--- src/rtl/axi2apb_pkg.sv ---
// Shared types and helpers for the AXI-to-APB bridge: FSM states, response
// codes and the 64-bit-to-32-bit lane selection used on the write path.
package axi2apb_pkg;

    typedef enum logic [2:0] {
        ST_IDLE,
        ST_WDATA,
        ST_SETUP,
        ST_ACCESS,
        ST_WAIT_RESP
    } state_e;

    localparam logic [1:0] RESP_OKAY   = 2'b00;
    localparam logic [1:0] RESP_SLVERR = 2'b10;
    localparam logic [1:0] RESP_DECERR = 2'b11;

    localparam int APB_DATA_W = 32;
    localparam int APB_STRB_W = APB_DATA_W / 8;

    function automatic logic [APB_DATA_W-1:0] lane_data(
        input logic [2*APB_DATA_W-1:0] data,
        input logic                    lane
    );
        return lane ? data[2*APB_DATA_W-1:APB_DATA_W] : data[APB_DATA_W-1:0];
    endfunction

    function automatic logic [APB_STRB_W-1:0] lane_strb(
        input logic [2*APB_STRB_W-1:0] strb,
        input logic                    lane
    );
        return lane ? strb[2*APB_STRB_W-1:APB_STRB_W] : strb[APB_STRB_W-1:0];
    endfunction

endpackage

--- src/rtl/axi2apb_cmd.sv ---
// Command half of the AXI-to-APB bridge: accepts one single-beat AXI command
// at a time and runs it as one APB SETUP/ACCESS transfer.
module axi2apb_cmd
    import axi2apb_pkg::*;
#(
    parameter int AXI_ID_WIDTH   = 6,
    parameter int AXI_ADDR_WIDTH = 32,
    parameter int AXI_DATA_WIDTH = 64
) (
    input  logic                        clk,
    input  logic                        rstn,

    input  logic [AXI_ID_WIDTH-1:0]     ARID,
    input  logic [AXI_ADDR_WIDTH-1:0]   ARADDR,
    input  logic [7:0]                  ARLEN,
    input  logic [2:0]                  ARSIZE,
    input  logic                        ARVALID,
    output logic                        ARREADY,

    input  logic [AXI_ID_WIDTH-1:0]     AWID,
    input  logic [AXI_ADDR_WIDTH-1:0]   AWADDR,
    input  logic [7:0]                  AWLEN,
    input  logic [2:0]                  AWSIZE,
    input  logic                        AWVALID,
    output logic                        AWREADY,

    input  logic [AXI_DATA_WIDTH-1:0]   WDATA,
    input  logic [AXI_DATA_WIDTH/8-1:0] WSTRB,
    input  logic                        WLAST,
    input  logic                        WVALID,
    output logic                        WREADY,

    output logic                        psel,
    output logic                        penable,
    output logic                        pwrite,
    output logic [31:0]                 paddr,
    output logic [APB_DATA_W-1:0]       pwdata,
    output logic [APB_STRB_W-1:0]       pstrb,
    input  logic                        pready,

    output logic [AXI_ID_WIDTH-1:0]     cmd_id,
    output logic                        cmd_err,
    input  logic                        finish_rd,
    input  logic                        finish_wr
);

    state_e                  state_q, state_d;
    logic                    prio_rd_q, prio_rd_d;
    logic                    first_q, first_d;
    logic                    lane_q, lane_d;
    logic                    psel_q, psel_d;
    logic                    penable_q, penable_d;
    logic                    pwrite_q, pwrite_d;
    logic [31:0]             paddr_q, paddr_d;
    logic [APB_DATA_W-1:0]   pwdata_q, pwdata_d;
    logic [APB_STRB_W-1:0]   pstrb_q, pstrb_d;
    logic [AXI_ID_WIDTH-1:0] cmd_id_q, cmd_id_d;
    logic                    cmd_err_q, cmd_err_d;

    logic idle;
    logic ar_go;
    logic aw_go;
    logic unused_addr_bits;

    // The word address drops bits [1:0]; wider AXI addresses are truncated.
    assign unused_addr_bits = ^{ARADDR, AWADDR};

    assign idle    = (state_q == ST_IDLE);
    assign ar_go   = idle && ARVALID && (!AWVALID || prio_rd_q);
    assign aw_go   = idle && AWVALID && (!ARVALID || !prio_rd_q);
    assign ARREADY = ar_go;
    assign AWREADY = aw_go;
    assign WREADY  = (state_q == ST_WDATA);

    always_comb begin
        state_d   = state_q;
        prio_rd_d = prio_rd_q;
        first_d   = first_q;
        lane_d    = lane_q;
        pwrite_d  = pwrite_q;
        paddr_d   = paddr_q;
        pwdata_d  = pwdata_q;
        pstrb_d   = pstrb_q;
        cmd_id_d  = cmd_id_q;
        cmd_err_d = cmd_err_q;

        case (state_q)
            ST_IDLE: begin
                if (ar_go) begin
                    state_d   = ST_SETUP;
                    prio_rd_d = !prio_rd_q;
                    cmd_id_d  = ARID;
                    paddr_d   = {ARADDR[31:2], 2'b00};
                    pwrite_d  = 1'b0;
                    lane_d    = ARADDR[2];
                    cmd_err_d = (ARLEN != 8'd0) || (ARSIZE > 3'd2);
                    pwdata_d  = '0;
                    pstrb_d   = '0;
                end else if (aw_go) begin
                    state_d   = ST_WDATA;
                    prio_rd_d = !prio_rd_q;
                    cmd_id_d  = AWID;
                    paddr_d   = {AWADDR[31:2], 2'b00};
                    pwrite_d  = 1'b1;
                    lane_d    = AWADDR[2];
                    cmd_err_d = (AWLEN != 8'd0) || (AWSIZE > 3'd2);
                    first_d   = 1'b1;
                end
            end
            ST_WDATA: begin
                // Only the first beat is kept; an error burst is drained to WLAST.
                if (WVALID) begin
                    if (first_q) begin
                        pwdata_d = lane_data(WDATA, lane_q);
                        pstrb_d  = cmd_err_q ? '0 : lane_strb(WSTRB, lane_q);
                        first_d  = 1'b0;
                    end
                    if (WLAST) begin
                        state_d = ST_SETUP;
                    end
                end
            end
            ST_SETUP: begin
                state_d = ST_ACCESS;
            end
            ST_ACCESS: begin
                if (pready) begin
                    state_d = ST_WAIT_RESP;
                end
            end
            ST_WAIT_RESP: begin
                if (pwrite_q ? finish_wr : finish_rd) begin
                    state_d = ST_IDLE;
                end
            end
            default: begin
                state_d = ST_IDLE;
            end
        endcase

        psel_d    = (state_d == ST_SETUP) || (state_d == ST_ACCESS);
        penable_d = (state_d == ST_ACCESS);
    end

    always_ff @(posedge clk or negedge rstn) begin
        if (!rstn) begin
            state_q   <= ST_IDLE;
            prio_rd_q <= 1'b1;
            first_q   <= 1'b0;
            lane_q    <= 1'b0;
            psel_q    <= 1'b0;
            penable_q <= 1'b0;
            pwrite_q  <= 1'b0;
            paddr_q   <= '0;
            pwdata_q  <= '0;
            pstrb_q   <= '0;
            cmd_id_q  <= '0;
            cmd_err_q <= 1'b0;
        end else begin
            state_q   <= state_d;
            prio_rd_q <= prio_rd_d;
            first_q   <= first_d;
            lane_q    <= lane_d;
            psel_q    <= psel_d;
            penable_q <= penable_d;
            pwrite_q  <= pwrite_d;
            paddr_q   <= paddr_d;
            pwdata_q  <= pwdata_d;
            pstrb_q   <= pstrb_d;
            cmd_id_q  <= cmd_id_d;
            cmd_err_q <= cmd_err_d;
        end
    end

    assign psel    = psel_q;
    assign penable = penable_q;
    assign pwrite  = pwrite_q;
    assign paddr   = paddr_q;
    assign pwdata  = pwdata_q;
    assign pstrb   = pstrb_q;
    assign cmd_id  = cmd_id_q;
    assign cmd_err = cmd_err_q;

endmodule

--- config.mk ---
export PLATFORM = asap7
export DESIGN_NAME = axi2apb_cmd
export DESIGN_NICKNAME = d
export VERILOG_FILES = /design/src/rtl/axi2apb_pkg.sv /design/src/rtl/axi2apb_cmd.sv
export SDC_FILE = /design/constraint.sdc
export NUM_CORES = 1
export LEC_CHECK = 0
export CORE_ASPECT_RATIO = 1.25
export CORE_UTILIZATION = 55
export CORNER = TC
export CTS_CLUSTER_SIZE = 40
export DETAILED_ROUTE_END_ITERATION = 6
export DONT_BUFFER_PORTS = 1
export HOLD_SLACK_MARGIN = 6.0
export MAX_ROUTING_LAYER = M5
export PLACE_DENSITY_LB_ADDON = 0.08
export SLEW_MARGIN = 10
export SYNTH_ARGS = -nofsm -noshare
export SYNTH_HDL_FRONTEND = slang
export SYNTH_SLANG_ARGS = --single-unit
--- constraint.sdc ---
# times in ps, capacitances in fF
create_clock -name clk -period 323 [get_ports clk]
set_input_delay 16.15 -clock clk [delete_from_list [all_inputs] [get_ports clk]]
set_output_delay 16.15 -clock clk [all_outputs]
set_load 0.5 [all_outputs]
Word level (Yosys, flattened, before mapping). Cells that the tools add are included.

Output and inout bits: 81. Bits of input ports: 179. Logic and storage cells: 79. Flip-flop bits (word level): 84.

Eq/ne operators: 11. Magnitude comparators: 2. Multiplexer cells: 34. Reductions and logical operators: 20.

Operators with widths (number): two-way mux 32 bit (6); case mux 32 bit (2 select lines) (1); two-way mux 4 bit (5); two-way mux 3 bit (6); nonzero test 8 bit (2); case mux 3 bit (5 select lines) (1); == test 3 x 2 -> 1 bit (second input constant) (4); two-way mux 6 bit (2); two-way mux 1 bit (11); inequality test 2 bit (second input constant) (4); case mux 4 bit (2 select lines) (1); AND reduction 4 bit (2); greater-than comparator 3 x 2 -> 1 bit (second input constant) (2); logical OR 1 bit (5); logical AND 1 bit (4); nonzero test 2 bit (2); == test 3 x 1 -> 1 bit (second input constant) (1); == test 3 bit (second input constant) (1); zero test 1 bit (3); zero test 3 bit (1); inequality test 2 x 1 -> 1 bit (second input constant) (1); case mux 1 bit (2 select lines) (1); AND reduction 2 bit (1).

Depth between registers and ports, before layout. Gate-level depths: netlist (run 1).

Word-level depth: 8. Gate-level depth with buffers: 6. Mapped depth without buffers: 4.

Least setup slack after synthesis (run 1). OpenSTA, ideal clock, no wires.

Path kind: reg-to-reg. Start point: reg state_q[1]. End point: reg cmd_id_q[0] (netlist: cmd_id[0]). Stages on the path, launching flop included: 7. Library setup time: 19.2 ps. Period minus slack after synthesis: 264.7 ps. Data required time: 303.8 ps. Path slack: 58.3 ps. Arrival time: 245.5 ps. Path buffers: 2. Path through: DFFASRHQNx1 > AND3x4 > OA211x2 > BUFx6f > BUFx3 > NOR2x1 > OA31x2.

Cells in the longest elaborated chain, start to end: 5. Elaborated cells on any way between the ends: 8. Those cells by class: mux (1); reduce/logical (7).

Ends and longest elaborated chain: start: declaration (RTL line axi2apb_cmd.sv:47) `state_e state_q, state_d;`; start signal: assignment (RTL line axi2apb_cmd.sv:160) `state_q <= state_d;`; zero test 3 bit * (RTL line axi2apb_cmd.sv:68, axi2apb_cmd.sv:87); logical AND 1 bit, on equally long branches (2 in a row) (RTL line axi2apb_cmd.sv:69, axi2apb_cmd.sv:70); nonzero test 2 bit (no line); AND reduction 2 bit (no line); end signal: assignment (RTL line axi2apb_cmd.sv:170) `cmd_id_q <= cmd_id_d;`; end: declaration (RTL line axi2apb_cmd.sv:57) `logic [AXI_ID_WIDTH-1:0] cmd_id_q, cmd_id_d;`.

Every way passes the cells marked *; elsewhere a longest branch is shown, timed or not. A chain may end at the register's enable or synchronous reset.

Worst setup path in the final report (run 1).
Start point: reg state_q[0]. End point: reg paddr_q[21] (netlist: paddr[21]).

Cells in the longest elaborated chain, start to end: 5. Elaborated cells on any way between the ends: 8. Those cells by class: mux (1); reduce/logical (7).

Ends and longest elaborated chain: zero test 3 bit * (RTL line axi2apb_cmd.sv:68, axi2apb_cmd.sv:87); logical AND 1 bit, on equally long branches (2 in a row) (RTL line axi2apb_cmd.sv:69, axi2apb_cmd.sv:70); nonzero test 2 bit (no line); AND reduction 2 bit (no line); end signal: assignment (RTL line axi2apb_cmd.sv:167) `paddr_q <= paddr_d;`; end: declaration (RTL line axi2apb_cmd.sv:54) `logic [31:0] paddr_q, paddr_d;`.

Marked as above.

==> summary.txt, run 1 <==
worst path cell trace: AND3x4 -> OA211x2 -> BUFx10 -> AND2x2 -> BUFx2 -> OA31x2 -> BUFx2
Cells after DPL: 667
fraction of layout cells with a size suffix above 1: 0.5493
total design power: 1898 uW
Comb pwr share: 0.581
asr flop ratio synth: 1.000
crit path capture type: flip-flop
post-route ant nets: 0
vias in the first global route: 5,496
CTS tree: done
cell row count: 47
# clock sinks: 80
RePlAce Congestion: 0.5981
part of the power in the clock network: 0.091
max-cap viol count: 0
NetSw: 682.3 uW
DP Worst Slack: 37.14 ps
maximum vdd drop: 0.007964 V
largest net degree at the start of global routing: 81
Mapped Cells: 525
Clock Skew: 4.873 ps
Chip Width: 12.34 um
Post-Layout Cell Count: 915
busiest grt layer: M2
setup violators final: 4
Max transition margin: 0.5695
WP data arrival: 385 ps
pwr/cell area: 19,820 mW/mm2
synthesis-to-finish area growth: 30.41%
count leader, synth: INVx1
Port Buf Inserts: 0
Placed Area: 77.11 um2
sequential area share after synthesis: 0.4129
HPWL after DPL: 1.226 mm
M2 Use GR: 0.2232
Post-Layout Inst Area: 95.79 um2
FMAX: 3077 MHz
post-synth top area share: 0.4129
Die Ht: 14.92 um
Residual DRC: 0
violated checks: setup timing
critical path required time: 383 ps
Crit path max-delay family: simple AND/OR/NAND/NOR gates
DIE AREA: 184.1 um2
Starting Density: 0.5642
Worst-path clk slew: 27 ps
Seq pwr share: 0.328
Top FF cell, synth: DFFASRHQNx1
P_int: 1216 uW
fin. max-slew vios: 0
Worst Path Max Fanout: 62
first-pass GRT wire length: 2.656 mm
CP Buf/Inv Count: 3
I/O Pins: 260
slowest stage cell, crit path: DFFASRHQNx1
clock latency on the worst-skew pair: 64 ps
CTS Buffer Depth: 2
H-tree lvl count: 3
most used cell, CP: BUFx2
synthesized cell area: 73.45 um2
clk root buf: BUFx4
status: complete, but fails checks
Least-Margin Pin Slew: 137.7 ps
Synth Warn #: 1
DR pass1 iterations: 5
Via density: 6.720
Startpoint Class: flip-flop
min Tclk post-route: 325.0 ps
period utilization: 1.006
Final Worst Setup Slack: -2.005 ps
P_leak: 0.06985 uW
M4 global-route usage: 0.04183
Hold WC Path Type: primary input to flip-flop
Sw Ratio: 0.3594
CTS buffer count: 9
Avg WL per Cell: 2.118 um
final WL: 1.938 mm
Total GRT Usage: 0.1461
drt initial violations: 116
Synth area leader: DFFASRHQNx1
antenna cell count: 0
Nets: 995
gr ovfl total: 0
core area: 130.2 um2
vias: 6,149
#FFs+latches synth: 80
WS Path Type: flip-flop to flip-flop
Hold Vio Cnt, Final: 0
Avg Inst Size Synth: 0.1399 um2
M3 GRT Util: 0.2210
top cell types by occurrence after synthesis: INVx1, DFFASRHQNx1, AND2x2, AO21x1, OA21x2
max incr delay on CP: 78 ps
post-synthesis cell type count: 28
top cells by area, synth: DFFASRHQNx1, OA31x2, AND2x2
registers in the layout (all words and copies together), names as in the netlist:
name,cells
pwdata,32
first_q,1
paddr,30
penable,1
pwrite,1
cmd_id,6
cmd_err,1
pstrb,4
prio_rd_q,1
state_q,3
layer usage:
layer  routed length [um]  vias to the layer above
M1                      -                     2240
M2                    568                     3163
M3                    965                      565
M4                    231                      181
M5                    172                        0
M6                      0                        0
M7                      0                        -
worst reg2reg max path, delay by kind of cell (launching register included):
family,cells,stage delay (ps)
flip-flops,1,78
buffers and inverters,3,72
AND/OR/NAND/NOR,2,106
AO/OA/AOI/OAI,2,65
metrics by stage:
step           setup TNS (ps)  hold WS [ps]  utilization
4_1_cts                     0        -26.41       0.6824
3_5_place_dp                0        -3.309       0.5923
5_1_grt                -16.18         5.921       0.7357
2_1_floorplan               0        -10.52            -
3_3_place_gp                0        -3.451       0.5923
6_report               -4.944         7.387       0.7357
cells by family after synthesis:
family,after synthesis,share of synthesized area
compound gates,154,0.2836
xor+xnor,1,0.002183
buf+inv,129,0.1046
flops,80,0.4129
other cells,2,0.001191
simple gates,159,0.1955
cell usage in the layout (no fill, tap or decap), drive strengths merged, types with 2 or more instances in the layout:
cell type and instances:
OR4 7, TIELO 2, DFFASRHQN 80, OR2 33
OR3 2, INV 89, TIEHI 80, AO221 41
AND2 72, OA211 2, AND3 5, AO21 39
OA31 32, OA21 38, BUF 256, NOR2 37
worst paths after layout:
kind	slack [ps]	cells past startpoint	start	end
worst max-delay path	-2	7	state_q[0]	paddr[21]
worst min-delay path	7	4	WDATA[27]	pwdata[27]
worst max register to register	-2	7	state_q[0]	paddr[21]
worst min register to register	72	2	first_q	first_q
max in group asynchronous	240	4	rstn	prio_rd_q
min in group asynchronous	9	4	rstn	paddr[26]
final cells by class:
class                      count  area (um2)
inverter                      84       3.732
tie                           82       3.587
sequential                    80       30.33
fill                         604       34.41
tap                           94       2.741
multi-input combinational    314       35.36
clock inverter                 5      0.3791
clock buffer                  11       1.166
timing repair buffer         245       18.50
power groups by stage:
stage	Clock, uW	Sequential [uW]	Combinational [uW]
floorplan	0	619	874
global placement	0	629	904
detailed placement	0	629	917
CTS	173	621	1050
global route	181	630	1150
finish	173	623	1100
repair_timing:
action | in CTS | in global routing
setup buffers | 0 | 1
endpoints found under the hold margin | 158 | 59
setup endpoints to repair | 0 | 2
hold buffers | 137 | 94
No activity file was read; power rests on OpenSTA's default activity.
==> inputs of run 2 (changes only) <==
--- a/config.mk
+++ b/config.mk
@@ -13,7 +13,7 @@
 export DONT_BUFFER_PORTS = 1
 export HOLD_SLACK_MARGIN = 6.0
 export MAX_ROUTING_LAYER = M5
-export PLACE_DENSITY_LB_ADDON = 0.08
+export PLACE_DENSITY = 0.73
 export SLEW_MARGIN = 10
 export SYNTH_ARGS = -nofsm -noshare
 export SYNTH_HDL_FRONTEND = slang
==> run 2 against run 1 <==
  * The run now ends clean
  * Sequential power hardly changed
  * Global-route usage is 0.74 points higher
  * First-iteration DRC count increased by 91%
  * Critical endpoint is now paddr[13]
  * Combinational power is 5% higher
  * Power grew 3.7%
  * Clock skew up 0.21 ps
  * Critical path depth unchanged
==> summary.txt, run 2 (synthesized netlist as in run 1, its figures left out) <==
status: finished clean
# fillers: 590 (-2.3%)
DP Worst Slack: 36.24 ps (-0.9039 ps)
Setup TNS Final: 0 ps (+4.944 ps)
most used cell, CP: BUFx2
crit path capture type: flip-flop
worst path cell trace: AND3x4 -> OA211x2 -> BUFx6f -> AND2x2 -> BUFx2 -> OA31x2 -> BUFx2
RSZ-0062 raised after global routing: false
CTS tree: done
Least-Margin Pin Slew: 142.1 ps (+4.372 ps)
Avg WL per Cell: 2.215 um (+4.6%)
antenna cell count: 0 (unchanged)
clk root buf: BUFx4
cell row count: 47 (unchanged)
Port Buf Inserts: 0 (unchanged)
worst r2r path cells: 7 (unchanged)
gr ovfl total: 0 (unchanged)
Critical Path Sink: paddr[13]
H-tree lvl count: 3 (unchanged)
max incr delay on CP: 78 ps (about the same)
Max transition margin: 0.5559 (-0.01366)
max-cap viol count: 0 (unchanged)
commonest non-fill, non-tap cell in the layout: BUFx2
largest net degree at the start of global routing: 81 (unchanged)
Hold Vio Cnt, Final: 0 (unchanged)
max reg flops: 32 (unchanged)
Via density: 6.779 (+0.88%)
most frequent cells in the layout: BUFx2, INVx1, DFFASRHQNx1, TIEHIx1, AND2x2
setup violators final: 0 (-4)
DR pass1 iterations: 4 (-1)
critical path required time: 383 ps (about the same)
core area: 130.2 um2 (unchanged)
HPWL after DPL: 1.238 mm (+0.91%)
min Tclk post-route: 322.0 ps (-2.989 ps)
WS Path Type: flip-flop to flip-flop
final WL: 2.029 mm (+4.7%)
RePlAce Congestion: 0.6201 (+3.7%)
I/O Pins: 260 (unchanged)
CTS Buffer Depth: 2 (unchanged)
# clock sinks: 80 (unchanged)
P_leak: 0.06947 uW (-0.53%)
Die Ht: 14.92 um (unchanged)
Worst-path clk slew: 26 ps (about the same)
drt initial violations: 222 (+91%)
Total GRT Usage: 0.1535 (+0.007371)
register-to-register setup slack: 1 ps (+3 ps)
fraction of layout cells with a size suffix above 1: 0.5499 (about the same)
Starting Density: 0.5642 (unchanged)
synthesis-to-finish area growth: 30.77%
Worst Setup SP: state_q[0]
vias: 6,210 (+0.99%)
vias in the first global route: 5,635 (+2.5%)
Nets: 996 (+0.10%)
fin. max-slew vios: 0 (unchanged)
Worst R2R End: paddr[13]
FMAX: 3105 MHz (+0.93%)
slowest stage cell, crit path: DFFASRHQNx1
Chip Width: 12.34 um (unchanged)
first-pass GRT wire length: 2.781 mm (+4.7%)
clock latency on the worst-skew pair: 64 ps (about the same)
Hold WC Path Type: primary input to flip-flop
Clock Skew: 5.079 ps (+0.2052 ps)
period utilization: 0.9970 (-0.009254)
WP data arrival: 382 ps (-3 ps)
pwr/cell area: 20,490 mW/mm2 (+3.4%)
Residual DRC: 0 (unchanged)
DIE AREA: 184.1 um2 (unchanged)
maximum vdd drop: 0.007899 V (-0.82%)
post-route ant nets: 0 (unchanged)
Final Worst Setup Slack: 0.9845 ps (+2.989 ps)
Startpoint Class: flip-flop
r2r startpoint: state_q[0]
Worst Path Max Fanout: 37 (-40%)
CTS buffer count: 9 (unchanged)
==> run 2: where the power goes <==
group          total [uW]  internal, uW  switching (uW)
Clock                 183          79.4             104
Sequential            625           535            90.1
Combinational        1160           650             510
==> run 2: final cells by class <==
type,count,area [um2],share of cell area
multi-input cells,314,35.36,0.3681
tie cells,82,3.587,0.03734
clock inverters,4,0.3353,0.003491
inverters,84,3.732,0.03886
well taps,94,2.741,0.02854
repair buffers,246,18.63,0.1940
flip-flops and latches,80,30.33,0.3157
clock buffers,12,1.341,0.01396
==> run 2: timing repair <==
| action | 4_1_cts | 5_1_grt |
|---|---|---|
| endpoints found under the setup margin | 0 | 5 |
| setup buffers | 0 | 1 |
| hold buffers | 137 | 95 |
| endpoints found under the hold margin | 158 | 71 |
==> run 2: worst min-delay path by stage <==
| stage | start | to | slack (ps) | cells past startpoint |
|---|---|---|---|---|
| 2_1_floorplan | rstn | prio_rd_q | -11 | 0 |
| 3_3_place_gp | rstn | paddr[25] | -3 | 0 |
| 3_5_place_dp | rstn | paddr[25] | -3 | 0 |
| 4_1_cts | ARADDR[5] | paddr[5] | -27 | 2 |
| 5_1_grt | ARADDR[26] | paddr[26] | 6 | 4 |
| 6_report | WSTRB[3] | pstrb[3] | 8 | 4 |
==> run 2: layer usage <==
metal / GRT usage / share of wire / wire length [um]
M2: 0.2276 / 0.29 / 585
M3: 0.2357 / 0.49 / 996
M4: 0.04555 / 0.13 / 262
M5: 0.07180 / 0.091 / 184
M6: - / 0 / 0
M7: - / 0 / 0
==> run 2: stage by stage <==
stage / instances / utilization / area, um2 / power, uW / hold WS, ps
6_report: 916 / 0.7377 / 96.05 / 1968 / 8.380
4_1_cts: 820 / 0.6839 / 89.04 / 1886 / -26.69
3_3_place_gp: 667 / 0.5927 / 77.17 / 1533 / -3.426
3_5_place_dp: 667 / 0.5927 / 77.17 / 1548 / -3.235
2_1_floorplan: 605 / - / 76.95 / 1492 / -10.52
5_1_grt: 916 / 0.7377 / 96.05 / 2031 / 5.769
==> run 2: critical path, delay by kind of cell, from the launching register on <==
kind,cells,cell delay (ps)
AND/OR/NAND/NOR,2,82
flip-flops,1,78
buffers and inverters,3,69
AO/OA/AOI/OAI,2,68
==> inputs of run 3 (changes only) <==
==> constraint.sdc (replaced) <==
# times in ps, capacitances in fF
create_clock -name clk -period 370 [get_ports clk]
set_input_delay 18.5 -clock clk [delete_from_list [all_inputs] [get_ports clk]]
set_output_delay 18.5 -clock clk [all_outputs]
set_load 0.5 [all_outputs]
==> run 3 against run 2 <==
  * Non-clock buffer count shrank 16
  * Sequential power fell by 12%
  * Cell count decreased by 1.7%
  * Maximum frequency shrank 5.4%
  * Largest power group unchanged
  * Design area is 1.2% lower
  * Core utilization down 0.90 points
  * Routed wire length fell by 3.8%
  * Power down 14%
  * Combinational power is 16% lower
==> summary.txt, run 3 (synthesized netlist as in run 1, its figures left out) <==
status: finished clean
max reg flops: 32 (unchanged)
vias: 6,189 (-0.34%)
Via density: 6.877 (+1.4%)
Setup TNS Final: 0 ps (unchanged)
min Tclk post-route: 340.3 ps (+18.28 ps)
crit path capture type: flip-flop
Multi-input gate area: 35.36 um2 (unchanged)
final WL: 1.951 mm (-3.8%)
Max transition margin: 0.6003 (+0.04446)
FMAX: 2939 MHz (-5.4%)
P_leak: 0.06824 uW (-1.8%)
Hold Vio Cnt, Final: 0 (unchanged)
most frequent cells in the layout: BUFx2, INVx1, DFFASRHQNx1, TIEHIx1, AND2x2
worst r2r path cells: 7 (unchanged)
Clock Skew: 6.142 ps (+1.063 ps)
Hold WC Path Type: primary input to flip-flop
largest net degree at the start of global routing: 81 (unchanged)
most used cell, CP: BUFx2
total design power: 1694 uW (-14%)
clock latency on the worst-skew pair: 65 ps (about the same)
Startpoint Class: flip-flop
Nets: 980 (-1.6%)
Worst R2R End: paddr[15]
fin. max-slew vios: 0 (unchanged)
CTS buffer count: 9 (unchanged)
worst path cell trace: AND3x4 -> OA211x2 -> BUFx3 -> AND2x2 -> BUFx2 -> OA31x2 -> BUFx2
CTS tree: done
setup violators final: 0 (unchanged)
max-cap viol count: 0 (unchanged)
WP data arrival: 399 ps (+17 ps)
Die Ht: 14.92 um (unchanged)
HPWL after DPL: 1.234 mm (-0.32%)
WS Path Type: flip-flop to flip-flop
synthesis-to-finish area growth: 29.18%
# clock sinks: 80 (unchanged)
pwr/cell area: 17,850 mW/mm2 (-13%)
RePlAce Congestion: 0.6128 (-1.2%)
CTS Buffer Depth: 2 (unchanged)
Setup Fix Bufs, Post-CTS: 0 (unchanged)
Avg WL per Cell: 2.168 um (-2.1%)
max incr delay on CP: 83 ps (+4 ps)
Chip Width: 12.34 um (unchanged)
gr ovfl total: 0 (unchanged)
clk root buf: BUFx4
register area: 30.33 um2 (unchanged)
Worst Path Max Fanout: 37 (unchanged)
maximum vdd drop: 0.007231 V (-8.5%)
period utilization: 0.9197 (-0.07722)
Port Buf Inserts: 0 (unchanged)
RSZ-0062 raised after global routing: false
core area: 130.2 um2 (unchanged)
cell row count: 47 (unchanged)
post-route ant nets: 0 (unchanged)
Starting Density: 0.5642 (unchanged)
DIE AREA: 184.1 um2 (unchanged)
first-pass GRT wire length: 2.791 mm (+0.36%)
Least-Margin Pin Slew: 127.9 ps (-14.23 ps)
DR pass1 iterations: 5 (+1)
antenna cell count: 0 (unchanged)
register-to-register setup slack: 30 ps (+29 ps)
vias in the first global route: 5,599 (-0.64%)
# fillers: 580 (-1.7%)
Critical Path Sink: paddr[15]
critical path required time: 428 ps (+45 ps)
Total GRT Usage: 0.1533 (-0.0002098)
I/O Pins: 260 (unchanged)
drt initial violations: 192 (-14%)
Worst-path clk slew: 27 ps (about the same)
r2r startpoint: state_q[1]
hold-fix buffer count after cts: 137 (unchanged)
H-tree lvl count: 3 (unchanged)
fraction of layout cells with a size suffix above 1: 0.5409 (-0.008935)
slowest stage cell, crit path: DFFASRHQNx1
Worst Setup SP: state_q[1]
Residual DRC: 0 (unchanged)
commonest non-fill, non-tap cell in the layout: BUFx2
-- run 3: cell count changes in the layout (fill, tap and decap cells not counted) --
cell / before / now
BUFx8: 4 / 3
INVx3: 1 / 0
BUFx6f: 5 / 3
BUFx2: 231 / 218
BUFx10: 0 / 2
BUFx3: 9 / 8
-- run 3: worst min-delay path by stage --
| stage | start | end | cells past startpoint |
|---|---|---|---|
| floorplan | rstn | prio_rd_q | 0 |
| global placement | rstn | paddr[25] | 0 |
| detailed placement | rstn | paddr[25] | 0 |
| CTS | ARADDR[6] | paddr[6] | 2 |
| global route | WDATA[24] | pwdata[24] | 4 |
| finish | WDATA[26] | pwdata[26] | 4 |
-- run 3: layer usage --
metal	GRT usage	wire, um	vias up
M1	-	-	2210
M2	0.2352	565	3179
M3	0.2327	948	616
M4	0.04271	253	184
M5	0.06961	183	0
M6	-	0	0
M7	-	0	-
-- run 3: critical path: cells and delay by family (launching register included) --
family	cells	cell delay [ps]
AO/OA/AOI/OAI	2	63
buffers and inverters	3	81
flip-flops	1	83
AND/OR/NAND/NOR	2	85
-- run 3: final cells by class --
cell class              instances  area share
multi-input cells             314      0.3726
flip-flops and latches         80      0.3196
repair buffers                230      0.1824
inverters                      84     0.03934
tie cells                      82     0.03780
well taps                      94     0.02889
clock buffers                  13     0.01659
clock inverters                 3    0.002766
-- run 3: stage by stage --
| stage | utilization | cells | hold WS, ps | instance area, um2 | setup slack (ps) |
|---|---|---|---|---|---|
| 2_1_floorplan | - | 605 | -8.168 | 76.95 | 105.3 |
| 5_1_grt | 0.7288 | 900 | 5.728 | 94.89 | 28.03 |
| 4_1_cts | 0.6829 | 818 | -23.98 | 88.91 | 39.93 |
| 3_3_place_gp | 0.5905 | 665 | -1.102 | 76.88 | 76.23 |
| 3_5_place_dp | 0.5905 | 665 | -1.606 | 76.88 | 74.05 |
| 6_report | 0.7288 | 900 | 8.033 | 94.89 | 29.70 |
-- run 3: where the power goes --
part	switching (uW)	total [uW]	internal, uW
clock network	89.2	171	81.8
registers	80.5	547	467
logic	432	976	544
total	601	1690	1090
